===== src/rtl/hazard_ctrl.sv =====
// rtl/hazard_ctrl.sv - pipeline stall/flush sequencing: init bubbles, load-use, branch, mul/div occupancy
// Optional HAZARD_PERF_EN adds StallCount/FlushCount performance counters.
module hazard_ctrl #(
    parameter int REG_ADDR_WIDTH = 5,
    parameter int MD_LATENCY     = 4,
    parameter int INIT_BUBBLES   = 2
) (
    input  logic                      clk,
    input  logic                      rst_n,
    input  logic [REG_ADDR_WIDTH-1:0] rs1D,
    input  logic [REG_ADDR_WIDTH-1:0] rs2D,
    input  logic [REG_ADDR_WIDTH-1:0] rdE,
    input  logic                      RegWriteE,
    input  logic                      LoadE,
    input  logic                      PCSrcE,
    input  logic                      MdStartE,
    output logic                      StallF,
    output logic                      StallD,
    output logic                      StallE,
    output logic                      FlushD,
    output logic                      FlushE,
    output logic                      MdBusy,
    output logic                      MdDoneE
`ifdef HAZARD_PERF_EN
    ,
    output logic [31:0]               StallCount,
    output logic [31:0]               FlushCount
`endif
);

    localparam int CNT_MAX = (MD_LATENCY > INIT_BUBBLES) ? MD_LATENCY : INIT_BUBBLES;
    localparam int CW      = $clog2(CNT_MAX) + 1;
    localparam logic [CW-1:0] CNT_INIT = CW'(INIT_BUBBLES - 1);
    localparam logic [CW-1:0] CNT_MD   = CW'(MD_LATENCY - 2);

    typedef enum logic [1:0] {INIT, RUN, MD_BUSY} state_t;

    state_t        state;
    logic [CW-1:0] cnt;
    logic          lu;
    logic          md;

    assign lu = LoadE & RegWriteE & (rdE != '0) & ((rdE == rs1D) | (rdE == rs2D));
    assign md = MdStartE & ~PCSrcE;

    always_ff @(posedge clk or negedge rst_n) begin
        if (!rst_n) begin
            state <= INIT;
            cnt   <= CNT_INIT;
        end else begin
            case (state)
                INIT: begin
                    if (cnt == '0) state <= RUN;
                    else           cnt   <= cnt - CW'(1);
                end
                RUN: begin
                    if (md) begin
                        state <= MD_BUSY;
                        cnt   <= CNT_MD;
                    end
                end
                MD_BUSY: begin
                    if (cnt == '0) state <= RUN;
                    else           cnt   <= cnt - CW'(1);
                end
                default: begin
                    state <= INIT;
                    cnt   <= CNT_INIT;
                end
            endcase
        end
    end

    // Outputs must react in the same cycle as the Execute-stage inputs, so they are decoded combinationally.
    always_comb begin
        StallF  = 1'b0;
        StallD  = 1'b0;
        StallE  = 1'b0;
        FlushD  = 1'b0;
        FlushE  = 1'b0;
        MdBusy  = 1'b0;
        MdDoneE = 1'b0;
        case (state)
            RUN: begin
                if (PCSrcE) begin
                    FlushD = 1'b1;
                    FlushE = 1'b1;
                end else if (md) begin
                    StallF = 1'b1;
                    StallD = 1'b1;
                    StallE = 1'b1;
                    MdBusy = 1'b1;
                end else if (lu) begin
                    StallF = 1'b1;
                    StallD = 1'b1;
                    FlushE = 1'b1;
                end
            end
            MD_BUSY: begin
                MdBusy = 1'b1;
                if (cnt == '0) begin
                    MdDoneE = 1'b1;
                end else begin
                    StallF = 1'b1;
                    StallD = 1'b1;
                    StallE = 1'b1;
                end
            end
            default: begin
                FlushD = 1'b1;
                FlushE = 1'b1;
            end
        endcase
    end

`ifdef HAZARD_PERF_EN
    always_ff @(posedge clk or negedge rst_n) begin
        if (!rst_n) begin
            StallCount <= '0;
            FlushCount <= '0;
        end else if (state != INIT) begin
            if (StallD) StallCount <= StallCount + 32'd1;
            if (FlushD) FlushCount <= FlushCount + 32'd1;
        end
    end
`endif

endmodule


===== config.mk =====
export PLATFORM = ihp-sg13g2
export DESIGN_NAME = hazard_ctrl
export DESIGN_NICKNAME = d
export VERILOG_FILES = /design/src/rtl/hazard_ctrl.sv
export SDC_FILE = /design/constraint.sdc
export NUM_CORES = 1
export LEC_CHECK = 0
export ABC_AREA = 1
export BUFFER_PORTS_ARGS = -buffer_cell sg13g2_buf_2
export CORE_AREA = 35 35 98 101
export DETAILED_ROUTE_END_ITERATION = 10
export DIE_AREA = 0 0 133 136
export REMOVE_ABC_BUFFERS = 1
export SLEW_MARGIN = 25
export SYNTH_ARGS = -nofsm -noshare
export SYNTH_HDL_FRONTEND = slang
export SYNTH_SLANG_ARGS = --single-unit

===== constraint.sdc =====
create_clock -name clk -period 1.9 [get_ports clk]
set_input_delay 0.475 -clock clk [delete_from_list [all_inputs] [get_ports clk]]
set_output_delay 0.475 -clock clk [all_outputs]
set_load 0.1 [all_outputs]

===== ihp-sg13g2_excerpts/config.mk =====
# Some lines of ihp-sg13g2/config.mk
# The design's config.mk overrides what is set with ?=.
export DONT_USE_CELLS += \
sg13g2_lgcp_1 \
sg13g2_sighold \
sg13g2_slgcp_1 \
sg13g2_dfrbp_2
export IO_PLACER_V ?= Metal2
export IO_PLACER_H ?= Metal3
export CORE_MARGIN ?= 17.5
export PLACE_DENSITY ?= 0.65
export MIN_ROUTING_LAYER    ?= Metal2
export MAX_ROUTING_LAYER    ?= Metal5

===== ihp-sg13g2_excerpts/tech.lef =====
# Some lines of ihp-sg13g2/lef/sg13g2_tech.lef
LAYER Metal1
  TYPE ROUTING ;
  DIRECTION HORIZONTAL ;
  PITCH 0.42 ;
  WIDTH 0.16 ;
END Metal1
LAYER Metal2
  TYPE ROUTING ;
  DIRECTION VERTICAL ;
  PITCH 0.48 ;
  WIDTH 0.20 ;
END Metal2
LAYER Metal3
  TYPE ROUTING ;
  DIRECTION HORIZONTAL ;
  PITCH 0.42 ;
  WIDTH 0.20 ;
END Metal3
LAYER Metal4
  TYPE ROUTING ;
  DIRECTION VERTICAL ;
  PITCH 0.48 ;
  WIDTH 0.20 ;
END Metal4
LAYER Metal5
  TYPE ROUTING ;
  DIRECTION HORIZONTAL ;
  PITCH 0.42 ;
  WIDTH 0.20 ;
END Metal5
# Some lines of ihp-sg13g2/lef/sg13g2_stdcell.lef
SITE CoreSite
  CLASS CORE ;
  SIZE 0.48 BY 3.78 ;
END CoreSite

===== ihp-sg13g2_excerpts/setRC.tcl =====
# Some lines of ihp-sg13g2/setRC.tcl
# Resistance in kohm and capacitance in pF, per um of wire. Final timing uses extracted values instead.
set_layer_rc -layer Metal2 -resistance 2.53519E-03 -capacitance 1.69121E-04
set_layer_rc -layer Metal3 -resistance 1.54329E-03 -capacitance 1.82832E-04
set_layer_rc -layer Metal4 -resistance 6.31424E-04 -capacitance 1.66454E-04
set_layer_rc -layer Metal5 -resistance 6.84051E-04 -capacitance 8.57431E-05
set_wire_rc -signal -resistance 2.07259E-03 -capacitance 1.73072E-04
set_wire_rc -clock -resistance 2.48603E-03 -capacitance 1.44812E-04

===== ihp-sg13g2_excerpts/cells.lib =====
/* Excerpt of the cell library that the flow read, with its values unchanged. It holds, for a
   selection of cell families, the type with the most instances after synthesis (run 1). Some cells
   of the worst setup path after layout (run 1) are included. Some of that path's arcs have their
   delay table, with only the index points near the path's slews and loads. Of an arc's conditions,
   only those that set its delay on the path are kept. The other tables are samples, cut to their
   first index points. Other cells, attributes and tables are omitted. */
/* ihp-sg13g2/lib/sg13g2_stdcell_typ_1p20V_25C.lib */
library (sg13g2_stdcell_typ_1p20V_25C) {
  delay_model : table_lookup;
  capacitive_load_unit (1,pf);
  leakage_power_unit : "1pW";
  time_unit : "1ns";
  voltage_unit : "1V";
  input_threshold_pct_fall : 50;
  input_threshold_pct_rise : 50;
  nom_temperature : 25;
  nom_voltage : 1.2;
  output_threshold_pct_fall : 50;
  output_threshold_pct_rise : 50;
  slew_lower_threshold_pct_fall : 20;
  slew_lower_threshold_pct_rise : 20;
  slew_upper_threshold_pct_fall : 80;
  slew_upper_threshold_pct_rise : 80;
  operating_conditions (sg13g2_stdcell_typ_1p20V_25C) {
    process : 1;
    temperature : 25;
    voltage : 1.2;
  }
  power_lut_template (POWER_7x7ds1) {
    variable_1 : input_transition_time;
    variable_2 : total_output_net_capacitance;
  }
  lu_table_template (TIMING_DELAY_7x7ds1) {
    variable_1 : input_net_transition;
    variable_2 : total_output_net_capacitance;
  }
  cell (sg13g2_buf_2) {
    area : 9.072;
    pin (X) {
      direction : "output";
      function : "A";
      max_capacitance : 0.6;
      timing () {
        related_pin : "A";
        timing_sense : positive_unate;
        timing_type : combinational;
        cell_rise (TIMING_DELAY_7x7ds1) {
          index_1 ("0.0186, 0.0966");
          index_2 ("0.001, 0.0468, 0.078, 0.1296");
          values ( \
            "0.0560683, 0.126202, 0.169967, 0.241918", \
            "0.0935084, 0.164723, 0.20844, 0.280341" \
          );
        }
      }
    }
    pin (A) {
      direction : "input";
      capacitance : 0.00261926;
    }
  }
  cell (sg13g2_inv_1) {
    area : 5.4432;
    cell_leakage_power : 63.0032;
    pin (Y) {
      direction : "output";
      function : "!(A)";
      max_capacitance : 0.3;
    }
    pin (A) {
      direction : "input";
      capacitance : 0.00286745;
    }
  }
  cell (sg13g2_nand2_1) {
    area : 7.2576;
    cell_leakage_power : 81.2456;
    pin (Y) {
      direction : "output";
      function : "!(A*B)";
      max_capacitance : 0.3;
      timing () {
        related_pin : "A";
        timing_sense : negative_unate;
        timing_type : combinational;
        cell_fall (TIMING_DELAY_7x7ds1) {
          index_1 ("0.0186, 0.0966");
          index_2 ("0.001, 0.0234, 0.039");
          values ( \
            "0.0301493, 0.124142, 0.187883", \
            "0.0529312, 0.165599, 0.230177" \
          );
        }
      }
      timing () {
        related_pin : "B";
        timing_sense : negative_unate;
        timing_type : combinational;
        cell_fall (TIMING_DELAY_7x7ds1) {
          index_1 ("0.0186, 0.0966");
          index_2 ("0.001, 0.0234");
          values ( \
            "0.0350609, 0.128175", \
            "0.0596944, 0.16506" \
          );
        }
      }
      internal_power () {
        related_pin : "B";
        rise_power (POWER_7x7ds1) {
          index_1 ("0.0186, 0.0966, 0.174");
          index_2 ("0.001, 0.0234, 0.039");
          values ( \
            "0.00191815, 0.00206323, 0.00203896", \
            "0.00176814, 0.00192937, 0.00193448", \
            "0.00188254, 0.00186873, 0.00190522" \
          );
        }
      }
    }
    pin (A) {
      direction : "input";
      capacitance : 0.00288593;
    }
    pin (B) {
      direction : "input";
      capacitance : 0.00297812;
    }
  }
  cell (sg13g2_nand3_1) {
    area : 9.072;
    pin (Y) {
      direction : "output";
      function : "!(A*B*C)";
      max_capacitance : 0.3;
      timing () {
        related_pin : "A";
        timing_sense : negative_unate;
        timing_type : combinational;
        cell_fall (TIMING_DELAY_7x7ds1) {
          index_1 ("0.0186, 0.0966");
          index_2 ("0.001, 0.0234");
          values ( \
            "0.0439296, 0.180243", \
            "0.0694206, 0.217081" \
          );
        }
      }
    }
    pin (A) {
      direction : "input";
      capacitance : 0.00287977;
    }
    pin (B) {
      direction : "input";
      capacitance : 0.00300949;
    }
    pin (C) {
      direction : "input";
      capacitance : 0.00297917;
    }
  }
  cell (sg13g2_nor2_1) {
    area : 7.2576;
    cell_leakage_power : 82.9235;
    pin (Y) {
      direction : "output";
      function : "!(A+B)";
      max_capacitance : 0.3;
      timing () {
        related_pin : "A";
        timing_sense : negative_unate;
        timing_type : combinational;
        cell_rise (TIMING_DELAY_7x7ds1) {
          index_1 ("0.0186, 0.0966, 0.174");
          index_2 ("0.001, 0.0234");
          values ( \
            "0.0419479, 0.172917", \
            "0.0656106, 0.20404", \
            "0.078468, 0.231196" \
          );
        }
      }
    }
    pin (A) {
      direction : "input";
      capacitance : 0.00304068;
    }
    pin (B) {
      direction : "input";
      capacitance : 0.00291906;
    }
  }
  cell (sg13g2_xnor2_1) {
    area : 14.5152;
    cell_leakage_power : 194.767;
    pin (Y) {
      direction : "output";
      function : "!(A^B)";
      max_capacitance : 0.3;
      timing () {
        related_pin : "A";
        timing_sense : positive_unate;
        timing_type : combinational;
        when : "B";
        cell_rise (TIMING_DELAY_7x7ds1) {
          index_1 ("0.0186, 0.0966");
          index_2 ("0.001, 0.0234");
          values ( \
            "0.0729248, 0.140903", \
            "0.10391, 0.172873" \
          );
        }
      }
      internal_power () {
        related_pin : "B";
        rise_power (POWER_7x7ds1) {
          index_1 ("0.0186, 0.0966");
          index_2 ("0.001, 0.0234");
          values ( \
            "0.00795466, 0.0079216", \
            "0.00761747, 0.00777512" \
          );
        }
      }
    }
    pin (A) {
      direction : "input";
      capacitance : 0.00562179;
    }
    pin (B) {
      direction : "input";
      capacitance : 0.00508831;
    }
  }
}

======== The excerpt's cells in the synthesized netlist (run 1) ========
cells by type
  library cell      count  area of all instances (sq um)
  nand2_1           12     87.1
  inv_1             10     54.4
  nor2_1            9      65.3
  xnor2_1           7      101.6
  nand3_1           3      27.2
  other types (11)  25     449.9
  total             66     785.6

======== Worst setup path after layout (run 1), arc by arc ========
Extracted parasitics: loads include the wires, and delays are computed at the effective capacitance, not at the whole load.
start of the path
  kind .................................... input to output
  arrival at the input port ............... 0.4750 ns
arc by arc
  library cell  pins  transitions  wire delay to the input (ns)  input slew (ns)  load (pF)  arc delay (ns)
  buf_2         A->X  rise->rise   0.0001                        0.0002           0.0181     0.0732
  xnor2_1       A->Y  rise->rise   0.0001                        0.0462           0.0036     0.0917
  nand2_1       B->Y  rise->fall   0.0000                        0.0608           0.0034     0.0592
  nor2_1        A->Y  fall->rise   0.0000                        0.0392           0.0044     0.0686
  nand2_1       A->Y  rise->fall   0.0000                        0.0569           0.0038     0.0544
  nand2_1       A->Y  fall->rise   0.0000                        0.0400           0.0087     0.0526
  nand3_1       A->Y  rise->fall   0.0001                        0.0507           0.0052     0.0806
  nand2_1       A->Y  fall->rise   0.0000                        0.0715           0.0078     0.0608
  buf_2         A->X  rise->rise   0.0001                        0.0495           0.1056     0.2218
end of the path
  arrival ................................. 1.2411 ns
  required time ........................... 1.4250 ns
  slack ................................... 0.1839 ns

==> qor.csv, run 1 <==
metric;value;unit
wl_per_cell;24.7;um
cts_max_path_buffers;2;
synth_sequential_area_ratio;31.2;%
most_common_cell_after_layout_fill_and_taps_aside;sg13g2_buf_2;
fillers;282;
multi_input_comb_area;450;um^2
rows;16;
timing.reg2reg.setup_slack;1040;ps
clk_slew_on_worst_s_h_paths;40;ps
power_switching_share;52.3;%
dr.pass1.iters;4;
outcome;finished clean;
initial_standard_cell_utilization_of_the_core;20.7;%
seqPwrFrac;31.6;%
hold_path_class;flop to flop;
die_height;136;um
cts_resized;0;
pwr_density_cell;656;mW/mm^2
placeableCoreArea;0.00380;mm^2
route.final.wire_length;2370;um
cp_slowest_cell;sg13g2_buf_2;
worstPathArrival;1240;ps
worst_path_dominant_cell_family;simple AND/OR/NAND/NOR gates;
drv_fanout;0;
max_cap_viol_count;0;
crit_path_cell_trace;buf_2, xnor2_1, nand2_1, nor2_1, nand2_1, nand2_1, nand3_1, nand2_1, buf_2;
post-dp-hpwl;2150;um
i_o_pins;28;
syn-cell-area;786;um^2
synthDistinctLibCells;16;
leakagePower;173;nW
post_dp_cell_area;0.00102;mm^2
syn_area_cell;11.9;um^2
post_cts.repair.setup_buffers;0;
post-synth-top-area-fraction;31.2;%
rsz0062_at_grt;false;
crit_required;1420;ps
synth_top_area_cell;sg13g2_dfrbpq_1;
report.final.setup_viol;0;
post_route_cells_drive_above_1_share;35.4;%
gr-total-overflow;0;
number_of_antenna_violations_at_the_first_check_in_global_routing;0;
critPathCaptureType;output port;
tritoncts;built;
cts-buffers-inserted;3;
syn_to_final_growth;34.4;%
clock_power_share;8.6;%
hold_slack;272;ps
critPathLaunchType;primary input;
most-common-layout-cells;sg13g2_buf_2, sg13g2_nand2_1, sg13g2_inv_1;
die_boundary_width;133;um
drc_violation_count_after_routing;0;
slowest_delay;220;ps
final_area;0.00106;mm^2
gpl.final_weighted_congestion;0.477;
total_negative_slack_for_setup_checks;0;ps
power.net_switching;0.000362;W
timing.clock.skew;1.61;ps
placement.io_buffers;27;
power.total;0.000693;W
worst_skew_pair.late_latency;140;ps
route.antenna.remaining_nets;0;
grt_start_max_net_pins;6;
timing_max_transition_violations_final;0;
cellInternalPower;0.000331;W
clk_sink_count;5;
pwr-share-comb;59.9;%
max_slew_margin;91.1;%
final-hold-violation-count;0;
htree_levels;1;
layout_worst_path_cycle_share;90.3;%
track_usage;1.87;%
dr.first_iter.drc_count;26;
finalWorstPathRequiredPeriod;1720;ps
die_area;0.0181;mm^2
dr_total_vias;460;
most_frequent_cp_cell;sg13g2_nand2_1;
synth_top_area_cells;sg13g2_dfrbpq_1, sg13g2_xnor2_1, sg13g2_nand2_1;
ff_latch_count_synth;5;
antenna_diode_instance_count;0;
vdd_ir_max;4.41;mV
well_tap_count;0;
detail_route.vias_per_cell;4.79;
timing.fmax;0.583;GHz
crit_type;primary input to output port;
cts.root.buffer_cell;sg13g2_buf_2;
first_global_vias;447;
nets;118;
first_pass_grt_wire_length;3300;um
synthCells;66;
yosysWarnings;1;
ctsHoldBuffers;0;
timing.critical_path.buf_inv;2;
tightestPinTransition;224;ps
path_max_fanout;3;
seq_area;245;um^2
-- registers in the layout (all words and copies together), names as in the netlist --
signal / flops
cnt: 3
state: 2
-- metal layers --
metal   vias to the layer above  GRT usage (%)  routed length, um
Metal5                        -              0                  0
Metal4                        0              0                  8
Metal3                        4           2.38                692
Metal2                      190           5.48               1670
Metal1                      266              -                  -
-- power by group through the flow --
stage               clock [W]  combinational (W)  sequential [W]
detailed placement          0           0.000418        0.000221
floorplan                   0           0.000327        0.000217
global route        0.0000687           0.000448        0.000221
finish              0.0000593           0.000415        0.000219
global placement            0           0.000415        0.000220
CTS                 0.0000604           0.000421        0.000219
-- cell type report --
cell class | count | share of cell area, %
clock buffers | 3 | 2.58
clock inverters | 1 | 0.515
inverters | 13 | 7.90
multi-input cells | 47 | 42.6
flip-flops and latches | 5 | 23.2
repair buffers | 27 | 23.2
-- per-stage QoR --
step                      util [%]  worst slack [ps]  instances
after floorplan                  -              -611         65
after detailed placement      26.9               183         92
final                         27.8               184         96
after global routing          27.8              72.9         96
after global placement        26.9               205         92
after CTS                     27.8               182         96
-- worst min-delay path: stages, from the launching register on --
cell and delay (ps):
sg13g2_dfrbpq_1 190, sg13g2_inv_4 30, sg13g2_a21oi_1 20
-- cells in the mapped netlist --
cell / number
sg13g2_xnor2_1: 7
sg13g2_nor3_1: 2
sg13g2_o21ai_1: 6
sg13g2_xor2_1: 3
sg13g2_a21oi_2: 1
sg13g2_buf_1: 1
sg13g2_nand2b_1: 1
sg13g2_inv_1: 10
sg13g2_nand3_1: 3
sg13g2_nor2_1: 9
sg13g2_a22oi_1: 1
sg13g2_a21oi_1: 2
sg13g2_inv_4: 2
sg13g2_dfrbpq_1: 5
sg13g2_inv_2: 1
sg13g2_nand2_1: 12
-- kinds of logic after synthesis --
group,count (synthesis),synth area share (%)
AND/OR/NAND/NOR,27,26.3
buffers and inverters,14,11.5
AO/OA/AOI/OAI,10,12.5
XOR/XNOR,10,18.5
flip-flops,5,31.2
-- path summary, 6_finish.rpt --
path                              from       end  cells past startpoint
worst max-delay path            rdE[0]    StallF                      9
worst min-delay path            cnt[2]    cnt[2]                      2
worst max register to register  cnt[0]    cnt[1]                      4
worst min register to register  cnt[2]    cnt[2]                      2
max in group asynchronous        rst_n    cnt[2]                      1
min in group asynchronous        rst_n  state[1]                      1
Note: power is estimated with default switching activity, not from simulation.
==> inputs of run 2 (changes only) <==
--- a/config.mk
+++ b/config.mk
@@ -10,7 +10,10 @@
 export CORE_AREA = 35 35 98 101
 export DETAILED_ROUTE_END_ITERATION = 10
 export DIE_AREA = 0 0 133 136
+export RECOVER_POWER = 100
 export REMOVE_ABC_BUFFERS = 1
+export SETUP_SLACK_MARGIN = 0.3
+export SKIP_CTS_REPAIR_TIMING = 1
 export SLEW_MARGIN = 25
 export SYNTH_ARGS = -nofsm -noshare
 export SYNTH_HDL_FRONTEND = slang
==> run 2 against run 1 <==
Cell count increased by 1.0%. Fmax shrank 1.6%. Setup slack got worse by 28 ps. Register-to-register slack worse by 30 ps. Cell area rose by 15%. Clock skew hardly changed. Critical path depth increased by 1. Die area unchanged. Wire length increased by 8.1%. Clock power barely moved. Via count rose by 5.4%. Global-route usage stayed put. Critical endpoint is now FlushE.
==> qor.csv, run 2 (synthesis results as in run 1) <==
metric;value;unit;change
outcome;finished clean;;
path_max_fanout;2;;-1
gr-total-overflow;0;;unchanged
critPathCaptureType;output port;;
clk_slew_on_worst_s_h_paths;40;ps;about the same
crit_required;1420;ps;about the same
seq_area;245;um^2;unchanged
tightestPinTransition;442;ps;+219 ps
hold_path_class;flop to flop;;
final-hold-violation-count;0;;unchanged
placeableCoreArea;0.00380;mm^2;unchanged
max_slew_margin;82.4;%;-8.7 points
dr_total_vias;485;;+5.4%
first_global_vias;447;;unchanged
post-place-ws;183;ps;unchanged
die_height;136;um;unchanged
drc_violation_count_after_routing;0;;unchanged
die_boundary_width;133;um;unchanged
i_o_pins;28;;unchanged
antenna_diode_instance_count;0;;unchanged
post_route_cells_drive_above_1_share;33.0;%;-2.4 points
rsz0062_at_grt;true;;
gpl.final_weighted_congestion;0.477;;unchanged
timing.clock.skew;1.83;ps;+0.220 ps
timing_max_transition_violations_final;0;;unchanged
route.antenna.remaining_nets;0;;unchanged
clock_power_share;8.2;%;-0.4 points
nets;119;;+0.85%
pwr-share-comb;61.9;%;+2.0 points
wl_per_cell;26.4;um;+7.0%
cts.root.buffer_cell;sg13g2_buf_2;;
hold_slack;272;ps;+0.00200 ps
drv_fanout;0;;unchanged
detail_route.vias_per_cell;5.00;;+4.3%
total_negative_slack_for_setup_checks;0;ps;unchanged
number_of_antenna_violations_at_the_first_check_in_global_routing;0;;unchanged
worst_skew_pair.late_latency;140;ps;about the same
vdd_ir_max;2.68;mV;-39%
dr.first_iter.drc_count;18;;-31%
power_switching_share;50.9;%;-1.4 points
dr.pass1.iters;4;;unchanged
layout_worst_path_cycle_share;91.8;%;+1.5 points
layout_top_registers;cnt: 3 flops, state: 2 flops;;
seqPwrFrac;30.0;%;-1.6 points
largest_register_ff_count;3;;unchanged
cellInternalPower;0.000357;W;+8.1%
fillers;273;;-3.2%
htree_levels;1;;unchanged
syn_to_final_growth;55.0;%;
max_cap_viol_count;0;;unchanged
cts-buffers-inserted;3;;unchanged
final_area;0.00122;mm^2;+15%
leakagePower;168;nW;-3.0%
initial_standard_cell_utilization_of_the_core;20.7;%;unchanged
report.final.setup_viol;0;;unchanged
finalWorstPathRequiredPeriod;1740;ps;+27.9 ps
power.total;0.000727;W;+5.0%
well_tap_count;0;;unchanged
tritoncts;built;;
most_common_cell_after_layout_fill_and_taps_aside;sg13g2_buf_2;;
worstPathArrival;1270;ps;+30 ps
grt_start_max_net_pins;6;;unchanged
crit_type;primary input to output port;;
registers.top_by_ff_count;cnt;;
critPathLaunchType;primary input;;
cts_max_path_buffers;2;;unchanged
post_dp_cell_area;0.00102;mm^2;unchanged
pwr_density_cell;597;mW/mm^2;-9.0%
track_usage;1.87;%;unchanged
route.final.wire_length;2560;um;+8.1%
first_pass_grt_wire_length;3300;um;unchanged
power.net_switching;0.000370;W;+2.1%
rows;16;;unchanged
post-dp-hpwl;2150;um;unchanged
timing.fmax;0.573;GHz;-1.6%
multi_input_comb_area;461;um^2;+2.4%
most-common-layout-cells;sg13g2_buf_2, sg13g2_inv_1, sg13g2_nand2_1;;
placement.io_buffers;27;;unchanged
die_area;0.0181;mm^2;unchanged
clk_sink_count;5;;unchanged
setup_ws;156;ps;-27.9 ps
run 2: final timing paths:
check                      cells past startpoint        to  slack, ps  startpoint
min                                            2    cnt[2]        270      cnt[2]
max in group asynchronous                      1    cnt[2]       1280       rst_n
max                                           10    FlushE        160     rs2D[0]
min reg2reg                                    2    cnt[2]        270      cnt[2]
max reg2reg                                    6    cnt[1]       1010    state[0]
min in group asynchronous                      1  state[1]        600       rst_n
run 2: final cells by class:
cell class,instances,area share [%]
Inverter,13,6.71
Multi-Input combinational cell,47,37.9
Clock buffer,3,2.24
Sequential cell,5,20.1
Clock inverter,1,0.447
Timing Repair Buffer,28,32.6
run 2: layer usage:
layer	vias up	wire length (um)	global-route usage [%]
Metal5	-	0	0
Metal2	214	1820	5.48
Metal3	2	733	2.38
Metal4	0	10	0
Metal1	269	-	-
run 2: through the flow:
step           cells  util (%)
6_report          97      32.0
5_1_grt           97      32.0
4_1_cts           96      27.8
3_5_place_dp      92      26.9
3_3_place_gp      92      26.9
2_1_floorplan     65         -
run 2: power by group through the flow:
stage                     Combinational (W)  Clock [W]  Sequential (W)
after floorplan                    0.000327          0        0.000217
after global placement             0.000415          0        0.000220
after detailed placement           0.000418          0        0.000221
after CTS                          0.000421  0.0000604        0.000219
after global routing               0.000482  0.0000687        0.000220
final                              0.000450  0.0000594        0.000218
run 2: critical path, stage by stage:
cell and delay, ps:
sg13g2_buf_8 60, sg13g2_xnor2_1 80, sg13g2_nand2_1 60, sg13g2_nor2_1 70
sg13g2_nand2_1 70, sg13g2_nand2_2 40, sg13g2_buf_1 60, sg13g2_nand3_1 60
sg13g2_nand2_1 50, sg13g2_buf_2 220
==> inputs of run 3 (changes only) <==
--- a/config.mk
+++ b/config.mk
@@ -8,6 +8,7 @@
 export ABC_AREA = 1
 export BUFFER_PORTS_ARGS = -buffer_cell sg13g2_buf_2
 export CORE_AREA = 35 35 98 101
+export CTS_BUF_LIST = sg13g2_buf_4 sg13g2_buf_8
 export DETAILED_ROUTE_END_ITERATION = 10
 export DIE_AREA = 0 0 133 136
 export RECOVER_POWER = 100
==> run 3 against run 2 <==
Clock power grew 47%. Fmax is essentially flat. Critical path type unchanged. Register-to-register slack is essentially flat. Setup slack lost 1.2 ps. Combinational power is essentially flat. Via count grew 0.21%. Worst hold slack lost 2.0 ps. Utilization grew 0.43 points. Die area is the same. Cell count is the same. Count of clock-buffer cells in the layout is the same.
==> qor.csv, run 3 (synthesis results as in run 1) <==
metric;value;unit;change
outcome;finished clean;;
syn_to_final_growth;57.0;%;
slowest_delay;220;ps;about the same
tightestPinTransition;442;ps;-0.000238 ps
post_route_cells_drive_above_1_share;33.0;%;unchanged
grt-busiest-layer;Metal2;;
antenna_diode_instance_count;0;;unchanged
layout_worst_path_cycle_share;91.9;%;about the same
die_area;0.0181;mm^2;unchanged
cts.root.buffer_cell;sg13g2_buf_4;;
critPathCaptureType;output port;;
layout_top_registers;cnt: 3 flops, state: 2 flops;;
timing_max_transition_violations_final;0;;unchanged
timing.clock.skew;0.947;ps;-0.878 ps
worst_path_dominant_cell_family;simple AND/OR/NAND/NOR gates;;
metal4WireLength;10;um;unchanged
gr-total-overflow;0;;unchanged
initial_standard_cell_utilization_of_the_core;20.7;%;unchanged
post-place-ws;183;ps;unchanged
clk_sink_count;5;;unchanged
well_tap_count;0;;unchanged
largest_register_ff_count;3;;unchanged
grt_start_max_net_pins;6;;unchanged
wl_per_cell;26.3;um;-0.35%
critPathLaunchType;primary input;;
hold_path_class;flop to flop;;
fillers;273;;unchanged
wire_length_on_metal3;727;um;-0.82%
tritoncts;built;;
drc_violation_count_after_routing;0;;unchanged
cts_max_path_buffers;2;;unchanged
clk_slew_on_worst_s_h_paths;30;ps;about the same
first_pass_grt_wire_length;3300;um;-0.21%
track_usage;1.85;%;-0.017 points
worstPathArrival;1270;ps;about the same
final-hold-violation-count;0;;unchanged
number_of_antenna_violations_at_the_first_check_in_global_routing;0;;unchanged
setup_ws;155;ps;-1.21 ps
crit_path_cell_trace;buf_8, xnor2_1, nand2_1, nor2_1, nand2_1, nand2_2, buf_1, nand3_1, nand2_1, buf_2;;
dr_total_vias;486;;+0.21%
placed_cell_count;92;;unchanged
worst_skew_pair.late_latency;160;ps;+20 ps
post-dp-hpwl;2150;um;unchanged
vdd_ir_max;3.66;mV;+37%
most_frequent_cp_cell;sg13g2_nand2_1;;
pwr_density_cell;613;mW/mm^2;+2.6%
final_cell_count_no_fill;97;;unchanged
route.final.wire_length;2550;um;-0.35%
report.final.setup_viol;0;;unchanged
max_cap_viol_count;0;;unchanged
dr.first_iter.drc_count;18;;unchanged
dr.pass1.iters;4;;unchanged
timing.fmax;0.573;GHz;about the same
grt.metal4_usage;0;%;unchanged
cp_slowest_cell;sg13g2_buf_2;;
max_slew_margin;82.4;%;unchanged
timing.critical_path.buf_inv;3;;unchanged
most_common_cell_after_layout_fill_and_taps_aside;sg13g2_buf_2;;
route.antenna.remaining_nets;0;;unchanged
leakagePower;167;nW;-0.43%
detail_route.vias_per_cell;5.01;;+0.21%
registers.top_by_ff_count;cnt;;
rows;16;;unchanged
crit_type;primary input to output port;;
finalWorstPathRequiredPeriod;1750;ps;+1.21 ps
die_height;136;um;unchanged
die_boundary_width;133;um;unchanged
drv_fanout;0;;unchanged
first_global_vias;447;;unchanged
i_o_pins;28;;unchanged
most-common-layout-cells;sg13g2_buf_2, sg13g2_inv_1, sg13g2_nand2_1;;
placeableCoreArea;0.00380;mm^2;unchanged
detail_route.wirelength.metal2;1810;um;-0.11%
groute.layer.metal3.usage;2.33;%;-0.059 points
htree_levels;1;;unchanged
grt_use_metal2;5.48;%;unchanged
nets;119;;unchanged
cts-buffers-inserted;3;;unchanged
rsz0062_at_grt;true;;
gpl.final_weighted_congestion;0.477;;unchanged
path_max_fanout;2;;unchanged
placement.io_buffers;27;;unchanged
crit_required;1420;ps;about the same
[run 3: changes by cell type in the layout (fill, tap and decap cells not counted)]
cell	change
sg13g2_buf_2	-3
sg13g2_buf_4	+3
[run 3: final cells by class]
class	instances	area, um^2	area share (%)
Clock buffer	3	43.5	3.53
Clock inverter	1	5.44	0.441
Inverter	13	81.6	6.62
Multi-Input combinational cell	47	461	37.4
Sequential cell	5	245	19.9
Timing Repair Buffer	28	397	32.2
[run 3: worst reg2reg max path, stage delays in order (launching register included)]
cell	delay (ps)
sg13g2_dfrbpq_1	210
sg13g2_inv_1	80
sg13g2_nor2_1	100
sg13g2_o21ai_1	110
sg13g2_o21ai_1	120
sg13g2_nand2b_1	130
sg13g2_o21ai_1	40
[run 3: final timing paths]
check	slack, ps	start	cells after the start	endpoint
hold reg to reg	270	cnt[2]	2	cnt[2]
hold / removal	270	cnt[2]	2	cnt[2]
max in group asynchronous	1290	rst_n	1	cnt[2]
setup reg to reg	1010	state[0]	6	cnt[1]
min in group asynchronous	590	rst_n	1	state[0]
setup / recovery	150	rs2D[0]	10	FlushE
[run 3: routing by layer]
| metal | up-vias | part of all wire, % |
|---|---|---|
| Metal1 | 270 | - |
| Metal4 | 0 | 0.39 |
| Metal3 | 2 | 28 |
| Metal2 | 214 | 71 |
| Metal5 | - | 0 |
[run 3: where the power goes]
group	total, W	switching (W)	internal (W)
logic	0.000451	0.000326	0.000124
registers	0.000218	0.0000172	0.000201
clock network	0.0000872	0.0000281	0.0000590
[run 3: per-stage QoR]
| stage | setup TNS (ps) | hold WS, ps | utilization (%) | power [W] | area [um^2] |
|---|---|---|---|---|---|
| 2_1_floorplan | -1390 | 254 | - | 0.000545 | 778 |
| 3_3_place_gp | 0 | 260 | 26.9 | 0.000636 | 1020 |
| 3_5_place_dp | 0 | 265 | 26.9 | 0.000639 | 1020 |
| 4_1_cts | 0 | 274 | 28.2 | 0.000729 | 1070 |
| 5_1_grt | 0 | 278 | 32.4 | 0.000799 | 1230 |
| 6_report | 0 | 270 | 32.4 | 0.000756 | 1230 |
